`src/rtl/elevator_call_panel.sv`:
```
// elevator_call_panel
//
// Front end of the elevator: synchronizes and debounces the three car buttons
// and the three hall buttons, latches each accepted press as a lit lamp plus a
// pending request, and serializes pending requests onto the interior/exterior
// panel buses as one-hot single-cycle pulses. Every pulse is followed by at
// least one all-zero cycle, so the movement controller always gets idle time.
//
// Sources s0..s2 are car buttons for floors 1..3, s3..s5 are hall buttons for
// floors 1..3. Pending requests are granted round-robin from a pointer that
// starts at s0 and moves to the slot after each issued request.
//
// Ports:
//   CLK             in   rising-edge clock
//   RST             in   asynchronous active-high reset
//   logged_in       in   issue enable; car presses are accepted only while high
//   btn_int[2:0]    in   raw car buttons (asynchronous), bit0 = floor 1
//   btn_ext[2:0]    in   raw hall buttons (asynchronous), bit0 = floor 1
//   doors[2:0]      in   door-open status per floor; clears that floor's lamps
//   interior_panel  out  one-hot request pulse, car source (registered)
//   exterior_panel  out  one-hot request pulse, hall source (registered)
//   lamp_int        out  car button lamps (registered)
//   lamp_ext        out  hall button lamps (registered)
//
// Build option:
//   CALL_PANEL_REISSUE_EN  when defined, a per-source timer re-raises the
//                          pending request every REISSUE_PERIOD cycles while
//                          the lamp stays lit, recovering dropped requests.
//                          When undefined, each accepted press issues once.

module elevator_call_panel #(
    parameter int DEBOUNCE_CYCLES = 4,
    parameter int REISSUE_PERIOD  = 64
) (
    input  logic       CLK,
    input  logic       RST,
    input  logic       logged_in,
    input  logic [2:0] btn_int,
    input  logic [2:0] btn_ext,
    input  logic [2:0] doors,
    output logic [2:0] interior_panel,
    output logic [2:0] exterior_panel,
    output logic [2:0] lamp_int,
    output logic [2:0] lamp_ext
);

    typedef enum logic [1:0] {
        IDLE  = 2'd0,
        ISSUE = 2'd1,
        GAP   = 2'd2
    } state_t;

    localparam logic [7:0] DEB_LIMIT = 8'(DEBOUNCE_CYCLES);

    logic [5:0] raw_btn;
    logic [5:0] sync1_d, sync1_q;
    logic [5:0] sync2_d, sync2_q;
    logic [5:0] deb_d, deb_q;
    logic [5:0] lamp_d, lamp_q;
    logic [5:0] pending_d, pending_q;
    logic [5:0] press;
    logic [5:0] accept;
    logic [5:0] floor_clear;
    logic [5:0] issue_clear;
    logic [5:0] reissue_set;
    logic [5:0] grant_onehot;

    state_t     state_d, state_q;
    logic [2:0] grant_d, grant_q;
    logic [2:0] ptr_d, ptr_q;
    logic [2:0] interior_panel_d, interior_panel_q;
    logic [2:0] exterior_panel_d, exterior_panel_q;

    logic       rr_found;
    logic [2:0] rr_idx;
    logic       grant_ok;

    assign raw_btn     = {btn_ext, btn_int};
    assign floor_clear = {doors, doors};

    // Two-flop synchronizer for every raw button.
    always_comb begin
        sync1_d = raw_btn;
        sync2_d = sync1_q;
    end

    // Per-source debounce. The counter runs only while the synchronized level
    // disagrees with the debounced one; the toggle happens on the cycle after
    // the count has reached the limit, giving 2 + DEBOUNCE_CYCLES press latency.
    for (genvar s = 0; s < 6; s++) begin : g_deb
        logic [7:0] cnt_d, cnt_q;
        logic       toggle;

        always_comb begin
            cnt_d  = 8'd0;
            toggle = 1'b0;
            if (sync2_q[s] != deb_q[s]) begin
                if (cnt_q == DEB_LIMIT) begin
                    toggle = 1'b1;
                end else begin
                    cnt_d = cnt_q + 8'd1;
                end
            end
        end

        always_ff @(posedge CLK or posedge RST) begin
            if (RST) begin
                cnt_q <= 8'd0;
            end else begin
                cnt_q <= cnt_d;
            end
        end

        assign deb_d[s] = deb_q[s] ^ toggle;
        assign press[s] = toggle & ~deb_q[s];
    end

    // Car presses additionally require logged_in; a rejected press is dropped.
    assign accept = press & ~lamp_q & ~floor_clear & {3'b111, {3{logged_in}}};

`ifdef CALL_PANEL_REISSUE_EN
    localparam int RW = $clog2(REISSUE_PERIOD + 1);

    // Reissue timer runs only while the lamp is lit and nothing is pending;
    // it restarts whenever a request is re-raised or the lamp goes dark.
    for (genvar s = 0; s < 6; s++) begin : g_reissue
        logic [RW-1:0] timer_d, timer_q;
        logic          fire;

        always_comb begin
            timer_d = '0;
            fire    = 1'b0;
            if (lamp_q[s] && !pending_q[s] && !floor_clear[s]) begin
                if (timer_q == RW'(REISSUE_PERIOD - 1)) begin
                    fire = 1'b1;
                end else begin
                    timer_d = timer_q + 1'b1;
                end
            end
        end

        always_ff @(posedge CLK or posedge RST) begin
            if (RST) begin
                timer_q <= '0;
            end else begin
                timer_q <= timer_d;
            end
        end

        assign reissue_set[s] = fire;
    end
`else
    assign reissue_set = 6'b000000;
`endif

    // Round-robin search starting at the pointer, wrapping after s5.
    always_comb begin
        logic [3:0] sum;
        logic [2:0] cand;
        rr_found = 1'b0;
        rr_idx   = ptr_q;
        sum      = 4'd0;
        cand     = 3'd0;
        for (int k = 0; k < 6; k++) begin
            sum  = {1'b0, ptr_q} + 4'(k);
            cand = (sum >= 4'd6) ? 3'(sum - 4'd6) : sum[2:0];
            if (!rr_found && pending_q[cand]) begin
                rr_found = 1'b1;
                rr_idx   = cand;
            end
        end
    end

    assign grant_ok     = logged_in && rr_found;
    assign grant_onehot = 6'b000001 << grant_q;

    // Issue FSM next-state. The panel pulse is registered from the ISSUE state,
    // so it appears one cycle after ISSUE is entered and always lands while the
    // FSM sits in GAP or later; an in-flight grant completes regardless of
    // doors or logged_in.
    always_comb begin
        state_d          = state_q;
        grant_d          = grant_q;
        ptr_d            = ptr_q;
        issue_clear      = 6'b000000;
        interior_panel_d = 3'b000;
        exterior_panel_d = 3'b000;
        case (state_q)
            IDLE: begin
                if (grant_ok) begin
                    grant_d = rr_idx;
                    state_d = ISSUE;
                end
            end
            ISSUE: begin
                interior_panel_d = grant_onehot[2:0];
                exterior_panel_d = grant_onehot[5:3];
                issue_clear      = grant_onehot;
                ptr_d            = (grant_q == 3'd5) ? 3'd0 : grant_q + 3'd1;
                state_d          = GAP;
            end
            GAP: begin
                if (grant_ok) begin
                    grant_d = rr_idx;
                    state_d = ISSUE;
                end else begin
                    state_d = IDLE;
                end
            end
            default: begin
                state_d = IDLE;
            end
        endcase
    end

    // Door-open clear wins over a same-cycle press or reissue.
    always_comb begin
        lamp_d    = (lamp_q | accept) & ~floor_clear;
        pending_d = ((pending_q & ~issue_clear) | accept | reissue_set) & ~floor_clear;
    end

    always_ff @(posedge CLK or posedge RST) begin
        if (RST) begin
            sync1_q          <= 6'b000000;
            sync2_q          <= 6'b000000;
            deb_q            <= 6'b000000;
            lamp_q           <= 6'b000000;
            pending_q        <= 6'b000000;
            state_q          <= IDLE;
            grant_q          <= 3'd0;
            ptr_q            <= 3'd0;
            interior_panel_q <= 3'b000;
            exterior_panel_q <= 3'b000;
        end else begin
            sync1_q          <= sync1_d;
            sync2_q          <= sync2_d;
            deb_q            <= deb_d;
            lamp_q           <= lamp_d;
            pending_q        <= pending_d;
            state_q          <= state_d;
            grant_q          <= grant_d;
            ptr_q            <= ptr_d;
            interior_panel_q <= interior_panel_d;
            exterior_panel_q <= exterior_panel_d;
        end
    end

    assign interior_panel = interior_panel_q;
    assign exterior_panel = exterior_panel_q;
    assign lamp_int       = lamp_q[2:0];
    assign lamp_ext       = lamp_q[5:3];

endmodule

```
`config.mk`:
```
export PLATFORM = asap7
export DESIGN_NAME = elevator_call_panel
export DESIGN_NICKNAME = d
export VERILOG_FILES = /design/src/rtl/elevator_call_panel.sv
export SDC_FILE = /design/constraint.sdc
export NUM_CORES = 1
export LEC_CHECK = 0
export ABC_AREA = 1
export ABC_CLOCK_PERIOD_IN_PS = 740
export BUFFER_PORTS_ARGS = -buffer_cell BUFx4_ASAP7_75t_R
export CORE_ASPECT_RATIO = 1.2
export CORE_MARGIN = 0.75
export CORE_UTILIZATION = 56
export CORNER = TC
export DETAILED_ROUTE_END_ITERATION = 8
export PLACE_DENSITY = 0.79
export SLEW_MARGIN = 10
export SYNTH_ARGS = -nofsm -noshare
export SYNTH_HDL_FRONTEND = slang
export SYNTH_SLANG_ARGS = --single-unit
```
`constraint.sdc`:
```
# times in ps, capacitances in fF
create_clock -name CLK -period 740 [get_ports CLK]
set_input_delay 37 -clock CLK [delete_from_list [all_inputs] [get_ports CLK]]
set_output_delay 37 -clock CLK [all_outputs]
set_load 1 [all_outputs]
```
==> implementation parameters, run 1 <==
Parameter                              Value

Outcome
  Result of the run    finished clean

Worst setup path
  Kind of end point of the critical path    flip-flop
  Path type of the worst setup path    flip-flop to flip-flop
  CP Data Required Time    790 ps
  Critical Path Fanout Max    19
  Crit path largest cell delay    141 ps
  Cell repeated most along the worst path    AOI21x1_ASAP7_75t_R
  Arrival time at the worst endpoint    502 ps
  Kind of cell adding the most delay to the critical path    simple AND/OR/NAND/NOR gates
  Library cell contributing the largest single delay on the critical path    DFFASRHQNx1_ASAP7_75t_R
  Critical path startpoint category    flip-flop
  Sequence of cells on the critical path    INVx1 -> NAND2x1 -> AOI21x1 -> AND2x2 -> AOI21x1 -> NAND3x2 -> NOR3x2 -> AOI21x1 -> NAND2x2 -> NOR2x1 -> AOI21x1
  Launch point of the critical path    ptr_q[0]$_DFFE_PP0P_
  Total buffers and inverters traversed by the critical path    1
  Startpoint of the worst register-to-register path    ptr_q[0]$_DFFE_PP0P_

Route
  Post-Route WL    1.11 mm
  Vias per Instance    6.16
  Drt wl/cell    1.45 µm
  Total via count after detailed routing    4703
  Number of optimization iterations in the first detailed-route pass    2
  Residual antenna-violating net count after detailed routing    0
  DRC violation total after the first TritonRoute iteration    102
  DRC violation count after routing    0

Placement
  Instance area after placement    81.8 µm²
  Placed cell count    726
  GPL Wtd Cong    0.535
  Number of port buffers    23
  DP HPWL    854 µm
  Setup slack at placement    285 ps

Power and ir drop
  Share of total power in combinational logic    0.538
  Switching Share    0.475
  Cell area power density    6670 nW/µm²
  Sequential share of power    0.303
  Part of the total power dissipated in the clock network    0.158
  Largest voltage drop on the vdd net    3300 µV
  Switching power summed over all nets    0.271 mW
  Leakage power figure    57.6 nW
  Internal portion of total power    0.299 mW

STA
  Pins over their slew limit    0
  RSZ-0062 raised after global routing    false
  Headroom to the max-slew limit    0.190
  Slew @ Worst Pin    259 ps
  PnR worst setup slack    288 ps
  Count of endpoints failing setup in the final report    0
  Final setup skew    5.24 ps
  Summed negative setup slack over all endpoints    0 ps
  Ratio of final minimum period to clock period    0.611
  Hold Vio Cnt, Final    0
  Period minus WS final    452 ps
  Maximum clock frequency    2.21 GHz

Synthesis
  Share of async-settable or async-resettable flops after synthesis    1.00
  Fraction of the mapped netlist area in adder cells    0
  Area fraction in compound gates after synthesis    0.156
  Dominant register cell in the synthesized netlist    DFFASRHQNx1_ASAP7_75t_R
  Register bit total from synthesis    92
  Synth cell types    34
  Share of Yosys cell area claimed by the top area cell type    0.473
  Synth warnings    1
  Area share of xor/xnor cells in the synthesized design    0.0198
  Simple-Gate Fraction of Synth Area    0.263
  Combinational family with the most area after synthesis    simple AND/OR/NAND/NOR gates
  Post-Syn Area per Cell    0.141 µm²
  Gate Count Post-Synth    524
  Netlist area before placement    73.8 µm²
  Top cells by area in the synthesized netlist    DFFASRHQNx1_ASAP7_75t_R, INVx1_ASAP7_75t_R, AND3x1_ASAP7_75t_R
  Cell taking the most area after synthesis    DFFASRHQNx1_ASAP7_75t_R
  Sequential-to-total area share from yosys stat    0.473

Clock tree
  Master cell of the clock root buffer    BUFx4_ASAP7_75t_R
  Number of buffers created by CTS    9
  Maximum level of the CTS H-tree    3
  TritonCTS clock tree    done
  Clock latency of the later-clocked register in the worst-skew pair    66 ps
  Hold bufs inserted after CTS    20
  Sink count of the clock tree    92
  Resized Gates After CTS    0
  Clock input transition at the sequential cells of the worst setup and hold paths    29 ps
  Clock tree buffer depth    2
  Buffers inserted during post-CTS setup optimization    0

Die
  Vert. Die Dim    14.1 µm
  Die area    169 µm²
  Core area    129 µm²
  Number of standard-cell rows in the floorplan    46
  Width of the die    12.0 µm
  Number of top-level pins    24
  Initial Utilization    0.570

Cells and area
  Final std cells w/o fill    763
  End-of-flow core utilization    0.661
  Design Area, Final    85.6 µm²
  Area delta synth->final    16.0%
  Proportion of layout cells with a drive suffix above 1    0.232
  Diodes inserted    0
  Number of nets in the layout    678

Global routing
  Global-route wire length before repair    1.90 mm
  All-Layer GR Usage    0.0840
  Maximum number of pins on one net before global-route repair    81
  Residual overflow from global routing    0
  Via count of the first global-routing pass    4470

Worst hold path
  Hold Path Class    input port to flip-flop
  Hold path startpoint    logged_in

Flow run
  Number of violations of the max-capacitance limit    0
==> power by group through the flow <==
stage	Sequential, mW	Clock, mW	Combinational, mW
after floorplan	0.163	0	0.302
after global placement	0.176	0	0.301
after detailed placement	0.177	0	0.305
after CTS	0.173	0.0913	0.308
after global routing	0.175	0.0959	0.323
final	0.173	0.0904	0.307
==> Yosys cell counts (5+ instances only) <==
master	instances
DFFASRHQNx1_ASAP7_75t_R	92
OR3x1_ASAP7_75t_R	7
AND2x2_ASAP7_75t_R	21
NAND2x1_ASAP7_75t_R	39
NOR2x1_ASAP7_75t_R	37
XNOR2x2_ASAP7_75t_R	5
AND5x1_ASAP7_75t_R	7
NAND3x2_ASAP7_75t_R	5
INVx1_ASAP7_75t_R	110
OA21x2_ASAP7_75t_R	42
AOI21x1_ASAP7_75t_R	21
OAI21x1_ASAP7_75t_R	17
AND3x1_ASAP7_75t_R	50
AO21x1_ASAP7_75t_R	27
==> routing by layer <==
metal / GRT usage / wire length, µm
M2: 0.176 / 389
M3: 0.192 / 626
M4: 0.0188 / 71
M5: 0.0198 / 20
M6: 0 / 0
M7: 0 / 0
==> sequential cells by signal, indices dropped and copies added (netlist names) <==
signal / flops
deb_q: 6
interior_panel: 3
lamp_q: 6
grant_q: 3
ptr_q: 3
sync2_q: 6
g_deb.cnt_q: 48
state_q: 2
exterior_panel: 3
sync1_q: 6
pending_q: 6
==> worst register-to-register path: stages, from the launching register on <==
cell and delay, ps:
DFFASRHQNx1_ASAP7_75t_R 141, INVx1_ASAP7_75t_R 51, NAND2x1_ASAP7_75t_R 29, AOI21x1_ASAP7_75t_R 25
AND2x2_ASAP7_75t_R 35, AOI21x1_ASAP7_75t_R 31, NAND3x2_ASAP7_75t_R 28, NOR3x2_ASAP7_75t_R 21
AOI21x1_ASAP7_75t_R 21, NAND2x2_ASAP7_75t_R 25, NOR2x1_ASAP7_75t_R 17, AOI21x1_ASAP7_75t_R 14
==> cell families (layout without fill, tap and decap cells) <==
group | count (synthesis) | in the layout
AND/OR/NAND/NOR | 190 | 190
other | 1 | 92
AO/OA/AOI/OAI | 110 | 110
flip-flops | 92 | 92
XOR/XNOR | 9 | 9
buffers and inverters | 122 | 178
==> through the flow <==
step | total power, mW | hold slack [ps]
3_3_place_gp | 0.477 | 46.9
2_1_floorplan | 0.465 | 26.6
3_5_place_dp | 0.482 | 47.4
4_1_cts | 0.572 | 0.156
6_report | 0.570 | 1.96
5_1_grt | 0.594 | 0.0219
==> worst paths after layout <==
path	end	slack, ps	cells after the start
max in group asynchronous	interior_panel[0]$_DFF_PP0_	579	5
setup / recovery	grant_q[1]$_DFFE_PP0P_	288	11
setup reg to reg	grant_q[1]$_DFFE_PP0P_	288	11
hold / removal	state_q[0]$_DFFE_PP0P_	2	3
min in group asynchronous	sync1_q[4]$_DFF_PP0_	14	4
hold reg to reg	sync2_q[4]$_DFF_PP0_	42	1
==> layout make-up <==
| class | instances | area [µm²] |
|---|---|---|
| clock buffers | 12 | 1.37 |
| flip-flops and latches | 92 | 34.9 |
| well taps | 92 | 2.68 |
| clock inverters | 4 | 0.889 |
| repair buffers | 45 | 3.97 |
| inverters | 117 | 5.38 |
| multi-input cells | 309 | 32.4 |
| fillers | 679 | 43.9 |
| tie cells | 92 | 4.02 |
==> cell usage in the layout (no fill, tap or decap), types with 2 or more instances in the layout <==
cell type	n
INVx3_ASAP7_75t_R	3
AND3x1_ASAP7_75t_R	50
AND5x1_ASAP7_75t_R	7
NAND2x2_ASAP7_75t_R	4
INVx1_ASAP7_75t_R	109
DFFASRHQNx1_ASAP7_75t_R	92
AND4x1_ASAP7_75t_R	4
INVx2_ASAP7_75t_R	2
OR3x1_ASAP7_75t_R	7
BUFx2_ASAP7_75t_R	22
AO221x1_ASAP7_75t_R	2
XNOR2x2_ASAP7_75t_R	5
NOR2x2_ASAP7_75t_R	4
BUFx4_ASAP7_75t_R	32
NAND3x2_ASAP7_75t_R	5
AND2x2_ASAP7_75t_R	21
NAND2x1_ASAP7_75t_R	39
INVx4_ASAP7_75t_R	2
NOR3x1_ASAP7_75t_R	4
XOR2x2_ASAP7_75t_R	3
NOR2x1_ASAP7_75t_R	37
TIEHIx1_ASAP7_75t_R	92
OAI21x1_ASAP7_75t_R	17
NAND3x1_ASAP7_75t_R	3
AO21x1_ASAP7_75t_R	27
INVx5_ASAP7_75t_R	2
NOR3x2_ASAP7_75t_R	2
OA21x2_ASAP7_75t_R	42
AOI21x1_ASAP7_75t_R	21
(Power assumes the default switching activity.)
==> inputs of run 2 (changes only) <==
- ABC_CLOCK_PERIOD_IN_PS: 740 -> 420
- clock period: 740 -> 420 ps (I/O delays scaled with it)
==> run 2 against run 1 <==
Compared with the run above: die area unchanged; cell count increased by 1.7%; sequential share of layout area fell by 0.42 points; setup slack worse by 240 ps; combinational power up 86%; critical path depth is 1 higher; total power increased by 77%; critical endpoint is now grant_q[2]$_DFFE_PP0P_; highest routed layer unchanged.
==> implementation parameters, run 2 (synthesized netlist as in run 1, its figures left out) <==
Parameter                              Value

Route
  Vias per Instance    6.10 (-1.0%)
  Post-Route WL    1.10 mm (-0.36%)
  Routed length on M4    64 µm (-9.9%)
  DRC violation total after the first TritonRoute iteration    67 (-34%)
  Drt wl/cell    1.42 µm (-2.0%)
  M2 Routed Length    399 µm (+2.6%)
  DRC violation count after routing    0 (unchanged)
  Number of optimization iterations in the first detailed-route pass    4 (+2)
  Total length of routed M3 wires    619 µm (-1.1%)
  Total via count after detailed routing    4734 (+0.66%)
  Residual antenna-violating net count after detailed routing    0 (unchanged)

Clock tree
  Clock tree buffer depth    2 (unchanged)
  Clock input transition at the sequential cells of the worst setup and hold paths    27 ps (-2 ps)
  Maximum level of the CTS H-tree    3 (unchanged)
  Clock latency of the later-clocked register in the worst-skew pair    65 ps (about the same)
  Sink count of the clock tree    92 (unchanged)
  Hold bufs inserted after CTS    29 (+45%)
  Number of buffers created by CTS    9 (unchanged)
  Buffers inserted during post-CTS setup optimization    0 (unchanged)
  Resized Gates After CTS    0 (unchanged)
  Master cell of the clock root buffer    BUFx4_ASAP7_75t_R
  TritonCTS clock tree    done

Worst setup path
  Slack of the worst reg-to-reg path    49 ps (-240 ps)
  Number of cell instances on the worst register-to-register path    12 (+1)
  Startpoint of the worst register-to-register path    ptr_q[0]$_DFFE_PP0P_
  Critical Path Fanout Max    6 (-13)
  Critical path startpoint category    flip-flop
  Kind of end point of the critical path    flip-flop
  Arrival time at the worst endpoint    417 ps (-85 ps)
  CP Data Required Time    466 ps (-324 ps)
  Path type of the worst setup path    flip-flop to flip-flop
  Worst flop-to-flop path endpoint    grant_q[2]$_DFFE_PP0P_

Worst hold path
  Hold Path Class    input port to flip-flop
  Hold Path Depth    4 (+1)
  End of the worst hold path    lamp_q[4]$_DFF_PP0_
  Hold path startpoint    doors[1]

Outcome
  Result of the run    finished clean

STA
  Summed negative setup slack over all endpoints    0 ps (unchanged)
  Final setup skew    4.62 ps (-0.620 ps)
  Pins over their slew limit    0 (unchanged)
  Ratio of final minimum period to clock period    0.884 (+0.274)
  Period minus WS final    371 ps (-80.4 ps)
  Hold Slack    2.65 ps (+0.693 ps)
  Hold Vio Cnt, Final    0 (unchanged)
  RSZ-0062 raised after global routing    false
  Maximum clock frequency    2.69 GHz (+22%)
  Count of endpoints failing setup in the final report    0 (unchanged)
  Slew @ Worst Pin    265 ps (+5.82 ps)
  Headroom to the max-slew limit    0.172 (-0.0182)

Power and ir drop
  Total design power    1.01 mW (+77%)
  Largest voltage drop on the vdd net    6530 µV (+98%)
  Cell area power density    11700 nW/µm² (+75%)
  Leakage power figure    58.6 nW (+1.9%)

Die
  Die area    169 µm² (unchanged)
  Number of standard-cell rows in the floorplan    46 (unchanged)
  Width of the die    12.0 µm (unchanged)
  Initial Utilization    0.570 (unchanged)
  Number of top-level pins    24 (unchanged)
  Vert. Die Dim    14.1 µm (unchanged)
  Core area    129 µm² (unchanged)

Cells and area
  Most frequent standard cell in the layout excluding fill and tap cells    INVx1_ASAP7_75t_R
  Number of nets in the layout    691 (+1.9%)
  Flip-flop count of the largest register, all copies and words added    48 (unchanged)
  Register ranked first by flip-flop count    g_deb.cnt_q
  Diodes inserted    0 (unchanged)
  Proportion of layout cells with a drive suffix above 1    0.247 (+0.0146)
  Fill cell total of the finished layout    649 (-4.4%)
  Most frequent cells in the layout    INVx1_ASAP7_75t_R, DFFASRHQNx1_ASAP7_75t_R, TIEHIx1_ASAP7_75t_R
  Area delta synth->final    17.2%

Global routing
  Maximum number of pins on one net before global-route repair    85 (+4.9%)
  Via count of the first global-routing pass    4408 (-1.4%)
  Global-route wire length before repair    1.91 mm (+0.53%)
  All-Layer GR Usage    0.0848 (+0.000765)
  Residual overflow from global routing    0 (unchanged)

Placement
  Number of port buffers    23 (unchanged)
  DP HPWL    852 µm (-0.28%)
  GPL Wtd Cong    0.545 (+1.8%)

Flow run
  Number of violations of the max-capacitance limit    0 (unchanged)
==> run 2: worst max path at each step <==
stage / cells past startpoint / start / to
after floorplan: 12 / ptr_q[0]$_DFFE_PP0P_ / grant_q[1]$_DFFE_PP0P_
after global placement: 12 / ptr_q[1]$_DFFE_PP0P_ / grant_q[1]$_DFFE_PP0P_
after detailed placement: 13 / ptr_q[2]$_DFFE_PP0P_ / grant_q[1]$_DFFE_PP0P_
after global routing: 12 / ptr_q[0]$_DFFE_PP0P_ / grant_q[2]$_DFFE_PP0P_
after CTS: 13 / ptr_q[2]$_DFFE_PP0P_ / grant_q[1]$_DFFE_PP0P_
final: 12 / ptr_q[0]$_DFFE_PP0P_ / grant_q[2]$_DFFE_PP0P_
==> run 2: layout make-up <==
type / count / area, µm² / area share
Tap cell: 92 / 2.68 / 0.0310
Tie cell: 92 / 4.02 / 0.0466
Inverter: 117 / 5.38 / 0.0622
Sequential cell: 92 / 34.9 / 0.403
Timing Repair Buffer: 58 / 4.99 / 0.0577
Clock buffer: 11 / 1.20 / 0.0138
Multi-Input combinational cell: 309 / 32.4 / 0.374
Clock inverter: 5 / 0.933 / 0.0108
==> run 2: power by group <==
group | switching (mW) | internal [mW]
clock | 0.0919 | 0.0587
combinational | 0.344 | 0.226
sequential | 0.0440 | 0.244
total | 0.480 | 0.529
==> run 2: metal layers <==
metal  share of wire  GRT usage  up-vias
M7                 0          0        -
M6                 0          0        0
M5             0.019     0.0225        0
M4             0.058     0.0158       21
M3              0.56      0.191      183
M2              0.36      0.181     2648
M1                 -          -     1882
==> run 2: critical path, stage by stage, from the launching register on <==
cell                     delay, ps
DFFASRHQNx1_ASAP7_75t_R         64
BUFx3_ASAP7_75t_R               30
INVx1_ASAP7_75t_R               24
NAND2x1_ASAP7_75t_R             21
AOI21x1_ASAP7_75t_R             25
AND2x2_ASAP7_75t_R              32
AOI21x1_ASAP7_75t_R             32
NOR3x2_ASAP7_75t_R              35
NAND3x2_ASAP7_75t_R             25
NOR2x1_ASAP7_75t_R              20
NAND2x1_ASAP7_75t_R             19
NAND2x1_ASAP7_75t_R             12
OAI21x1_ASAP7_75t_R             12
==> run 2: through the flow <==
stage | instances | cell area, µm² | utilization | worst slack [ps]
after global routing | 776 | 86.4 | 0.668 | 31.2
after floorplan | 615 | 77.7 | - | 68.6
after CTS | 776 | 86.4 | 0.668 | 47.5
final | 776 | 86.4 | 0.668 | 48.6
after global placement | 731 | 82.2 | 0.635 | 56.1
after detailed placement | 731 | 82.2 | 0.635 | 50.2
==> inputs of run 3 (changes only) <==
- GPL_TIMING_DRIVEN: not set -> 0
==> run 3 against run 2 <==
Compared with the run above: wire length rose by 4.6%; via count rose by 0.70%; hold slack improved by 2.2 ps; first-iteration DRC count rose by 140%; cell area rose by 2.2%; combinational power rose by 4.4%; sequential power barely moved; core utilization rose by 1.5 points; setup slack got worse by 2.7 ps; fmax fell by 0.72%; count of clock-buffer cells in the layout did not move; critical path type unchanged; largest cell class unchanged; highest routed layer unchanged.
==> implementation parameters, run 3 (synthesized netlist as in run 1, its figures left out) <==
Parameter                              Value

Cells and area
  Design Area, Final    88.3 µm² (+2.2%)
  Final std cells w/o fill    781 (+0.64%)
  Area delta synth->final    19.7%
  Diodes inserted    0 (unchanged)
  Most frequent cells in the layout    INVx1_ASAP7_75t_R, DFFASRHQNx1_ASAP7_75t_R, TIEHIx1_ASAP7_75t_R
  Fill cell total of the finished layout    653 (+0.62%)
  Proportion of layout cells with a drive suffix above 1    0.253 (+0.00546)
  Number of nets in the layout    696 (+0.72%)
  Flip-flop count of the largest register, all copies and words added    48 (unchanged)
  Most frequent standard cell in the layout excluding fill and tap cells    INVx1_ASAP7_75t_R
  Register ranked first by flip-flop count    g_deb.cnt_q

Clock tree
  Sink count of the clock tree    92 (unchanged)
  Maximum level of the CTS H-tree    3 (unchanged)
  TritonCTS clock tree    done
  Clock tree buffer depth    2 (unchanged)
  Number of buffers created by CTS    9 (unchanged)
  Resized Gates After CTS    0 (unchanged)
  Clock input transition at the sequential cells of the worst setup and hold paths    28 ps (about the same)
  Buffers inserted during post-CTS setup optimization    0 (unchanged)
  Clock latency of the later-clocked register in the worst-skew pair    66 ps (about the same)
  Hold bufs inserted after CTS    33 (+14%)
  Master cell of the clock root buffer    BUFx4_ASAP7_75t_R

Route
  Post-Route WL    1.16 mm (+4.6%)
  Residual antenna-violating net count after detailed routing    0 (unchanged)
  Total via count after detailed routing    4767 (+0.70%)
  Drt wl/cell    1.48 µm (+3.9%)
  Number of optimization iterations in the first detailed-route pass    3 (-1)
  Vias per Instance    6.10 (about the same)
  DRC violation count after routing    0 (unchanged)
  DRC violation total after the first TritonRoute iteration    159 (+140%)

Worst setup path
  Critical Path Fanout Max    8 (+2)
  Path type of the worst setup path    flip-flop to flip-flop
  Arrival time at the worst endpoint    421 ps (+4 ps)
  Number of cell instances on the worst register-to-register path    12 (unchanged)
  Kind of end point of the critical path    flip-flop
  Critical path startpoint category    flip-flop
  CP Data Required Time    467 ps (about the same)

Die
  Core area    129 µm² (unchanged)
  Die area    169 µm² (unchanged)
  Vert. Die Dim    14.1 µm (unchanged)
  Width of the die    12.0 µm (unchanged)
  Initial Utilization    0.570 (unchanged)
  Number of top-level pins    24 (unchanged)
  Number of standard-cell rows in the floorplan    46 (unchanged)

Power and ir drop
  Sequential share of power    0.273 (-0.013)
  Switching Share    0.470 (-0.00636)
  Largest voltage drop on the vdd net    6190 µV (-5.2%)
  Leakage power figure    61.7 nW (+5.2%)
  Cell area power density    11800 nW/µm² (+1.5%)
  Part of the total power dissipated in the clock network    0.158 (+0.009)
  Switching power summed over all nets    0.492 mW (+2.3%)
  Internal portion of total power    0.555 mW (+5.0%)
  Share of total power in combinational logic    0.568 (+0.003)

Placement
  DP HPWL    872 µm (+2.4%)
  Number of port buffers    23 (unchanged)
  GPL Wtd Cong    0.559 (+2.6%)
  Instance area after placement    83.6 µm² (+1.6%)
  Setup slack at placement    46.2 ps (-4.02 ps)
  Placed cell count    732 (+0.14%)

Flow run
  Number of violations of the max-capacitance limit    0 (unchanged)

STA
  Slew @ Worst Pin    85.0 ps (-180 ps)
  Final setup skew    5.32 ps (+0.700 ps)
  Headroom to the max-slew limit    0.734 (+0.562)
  PnR worst setup slack    45.9 ps (-2.69 ps)
  Maximum clock frequency    2.67 GHz (-0.72%)
  Count of endpoints failing setup in the final report    0 (unchanged)
  Period minus WS final    374 ps (+2.69 ps)
  Pins over their slew limit    0 (unchanged)
  RSZ-0062 raised after global routing    false
  Hold Vio Cnt, Final    0 (unchanged)
  Summed negative setup slack over all endpoints    0 ps (unchanged)
  Ratio of final minimum period to clock period    0.891 (+0.00639)

Global routing
  Global-route wire length before repair    2.00 mm (+4.8%)
  All-Layer GR Usage    0.0883 (+0.00353)
  Via count of the first global-routing pass    4640 (+5.3%)
  Residual overflow from global routing    0 (unchanged)
  Maximum number of pins on one net before global-route repair    44 (-48%)

Worst hold path
  Hold Path Depth    4 (unchanged)
  Hold Path Class    input port to flip-flop

Outcome
  Result of the run    finished clean
==> run 3: cell count changes in the layout (fill, tap and decap cells not counted), moves of 2 or more <==
cell,previous run,this run
BUFx12f_ASAP7_75t_R,0,4
BUFx2_ASAP7_75t_R,30,34
BUFx3_ASAP7_75t_R,6,0
INVx6_ASAP7_75t_R,0,2
==> run 3: metal layers <==
layer	vias up	global-route usage	routed length (µm)
M5	0	0.0196	16
M3	176	0.206	665
M7	-	0	0
M4	25	0.0156	60
M1	1892	-	-
M6	0	0	0
M2	2674	0.185	412
==> run 3: worst max-delay path, stage by stage (launching register included) <==
cell	delay [ps]
DFFASRHQNx1_ASAP7_75t_R	72
BUFx12f_ASAP7_75t_R	28
XNOR2x1_ASAP7_75t_R	29
NAND2x2_ASAP7_75t_R	17
NAND2x2_ASAP7_75t_R	14
OA21x2_ASAP7_75t_R	30
AOI21x1_ASAP7_75t_R	44
INVx4_ASAP7_75t_R	22
NOR3x2_ASAP7_75t_R	20
AOI21x1_ASAP7_75t_R	20
NAND2x2_ASAP7_75t_R	25
NOR2x1_ASAP7_75t_R	17
AOI21x1_ASAP7_75t_R	14
==> run 3: path summary, 6_finish.rpt <==
kind / endpoint / startpoint / slack [ps]
max in group asynchronous: interior_panel[0]$_DFF_PP0_ / RST / 297
worst max register to register: grant_q[1]$_DFFE_PP0P_ / ptr_q[1]$_DFFE_PP0P_ / 46
worst min-delay path: state_q[0]$_DFFE_PP0P_ / logged_in / 5
worst min register to register: sync2_q[1]$_DFF_PP0_ / sync1_q[1]$_DFF_PP0_ / 45
min in group asynchronous: g_deb[4].cnt_q[1]$_DFF_PP0_ / RST / 17
worst max-delay path: grant_q[1]$_DFFE_PP0P_ / ptr_q[1]$_DFFE_PP0P_ / 46
==> run 3: metrics by stage <==
| stage | hold WS [ps] | utilization | total power [mW] |
|---|---|---|---|
| 6_report | 4.88 | 0.682 | 1.05 |
| 3_5_place_dp | 33.5 | 0.646 | 0.882 |
| 2_1_floorplan | 10.6 | - | 0.820 |
| 4_1_cts | 3.58 | 0.682 | 1.05 |
| 3_3_place_gp | 33.5 | 0.639 | 0.870 |
| 5_1_grt | 1.24 | 0.682 | 1.09 |
==> run 3: final cells by class <==
cell class	instances	area, µm²	share of cell area
sequential	92	34.9	0.395
inverter	117	5.38	0.0609
multi-input combinational	309	32.4	0.366
tie	92	4.02	0.0456
timing repair buffer	58	5.51	0.0624
clock buffer	11	1.33	0.0150
tap	92	2.68	0.0304
clock inverter	5	1.04	0.0117
buffer	5	1.12	0.0127
==> run 3: power by group through the flow <==
| stage | Combinational, mW | Clock (mW) | Sequential [mW] |
|---|---|---|---|
| after floorplan | 0.532 | 0 | 0.288 |
| after global placement | 0.579 | 0 | 0.291 |
| after detailed placement | 0.590 | 0 | 0.292 |
| after CTS | 0.596 | 0.166 | 0.286 |
| after global routing | 0.625 | 0.174 | 0.289 |
| final | 0.595 | 0.166 | 0.286 |
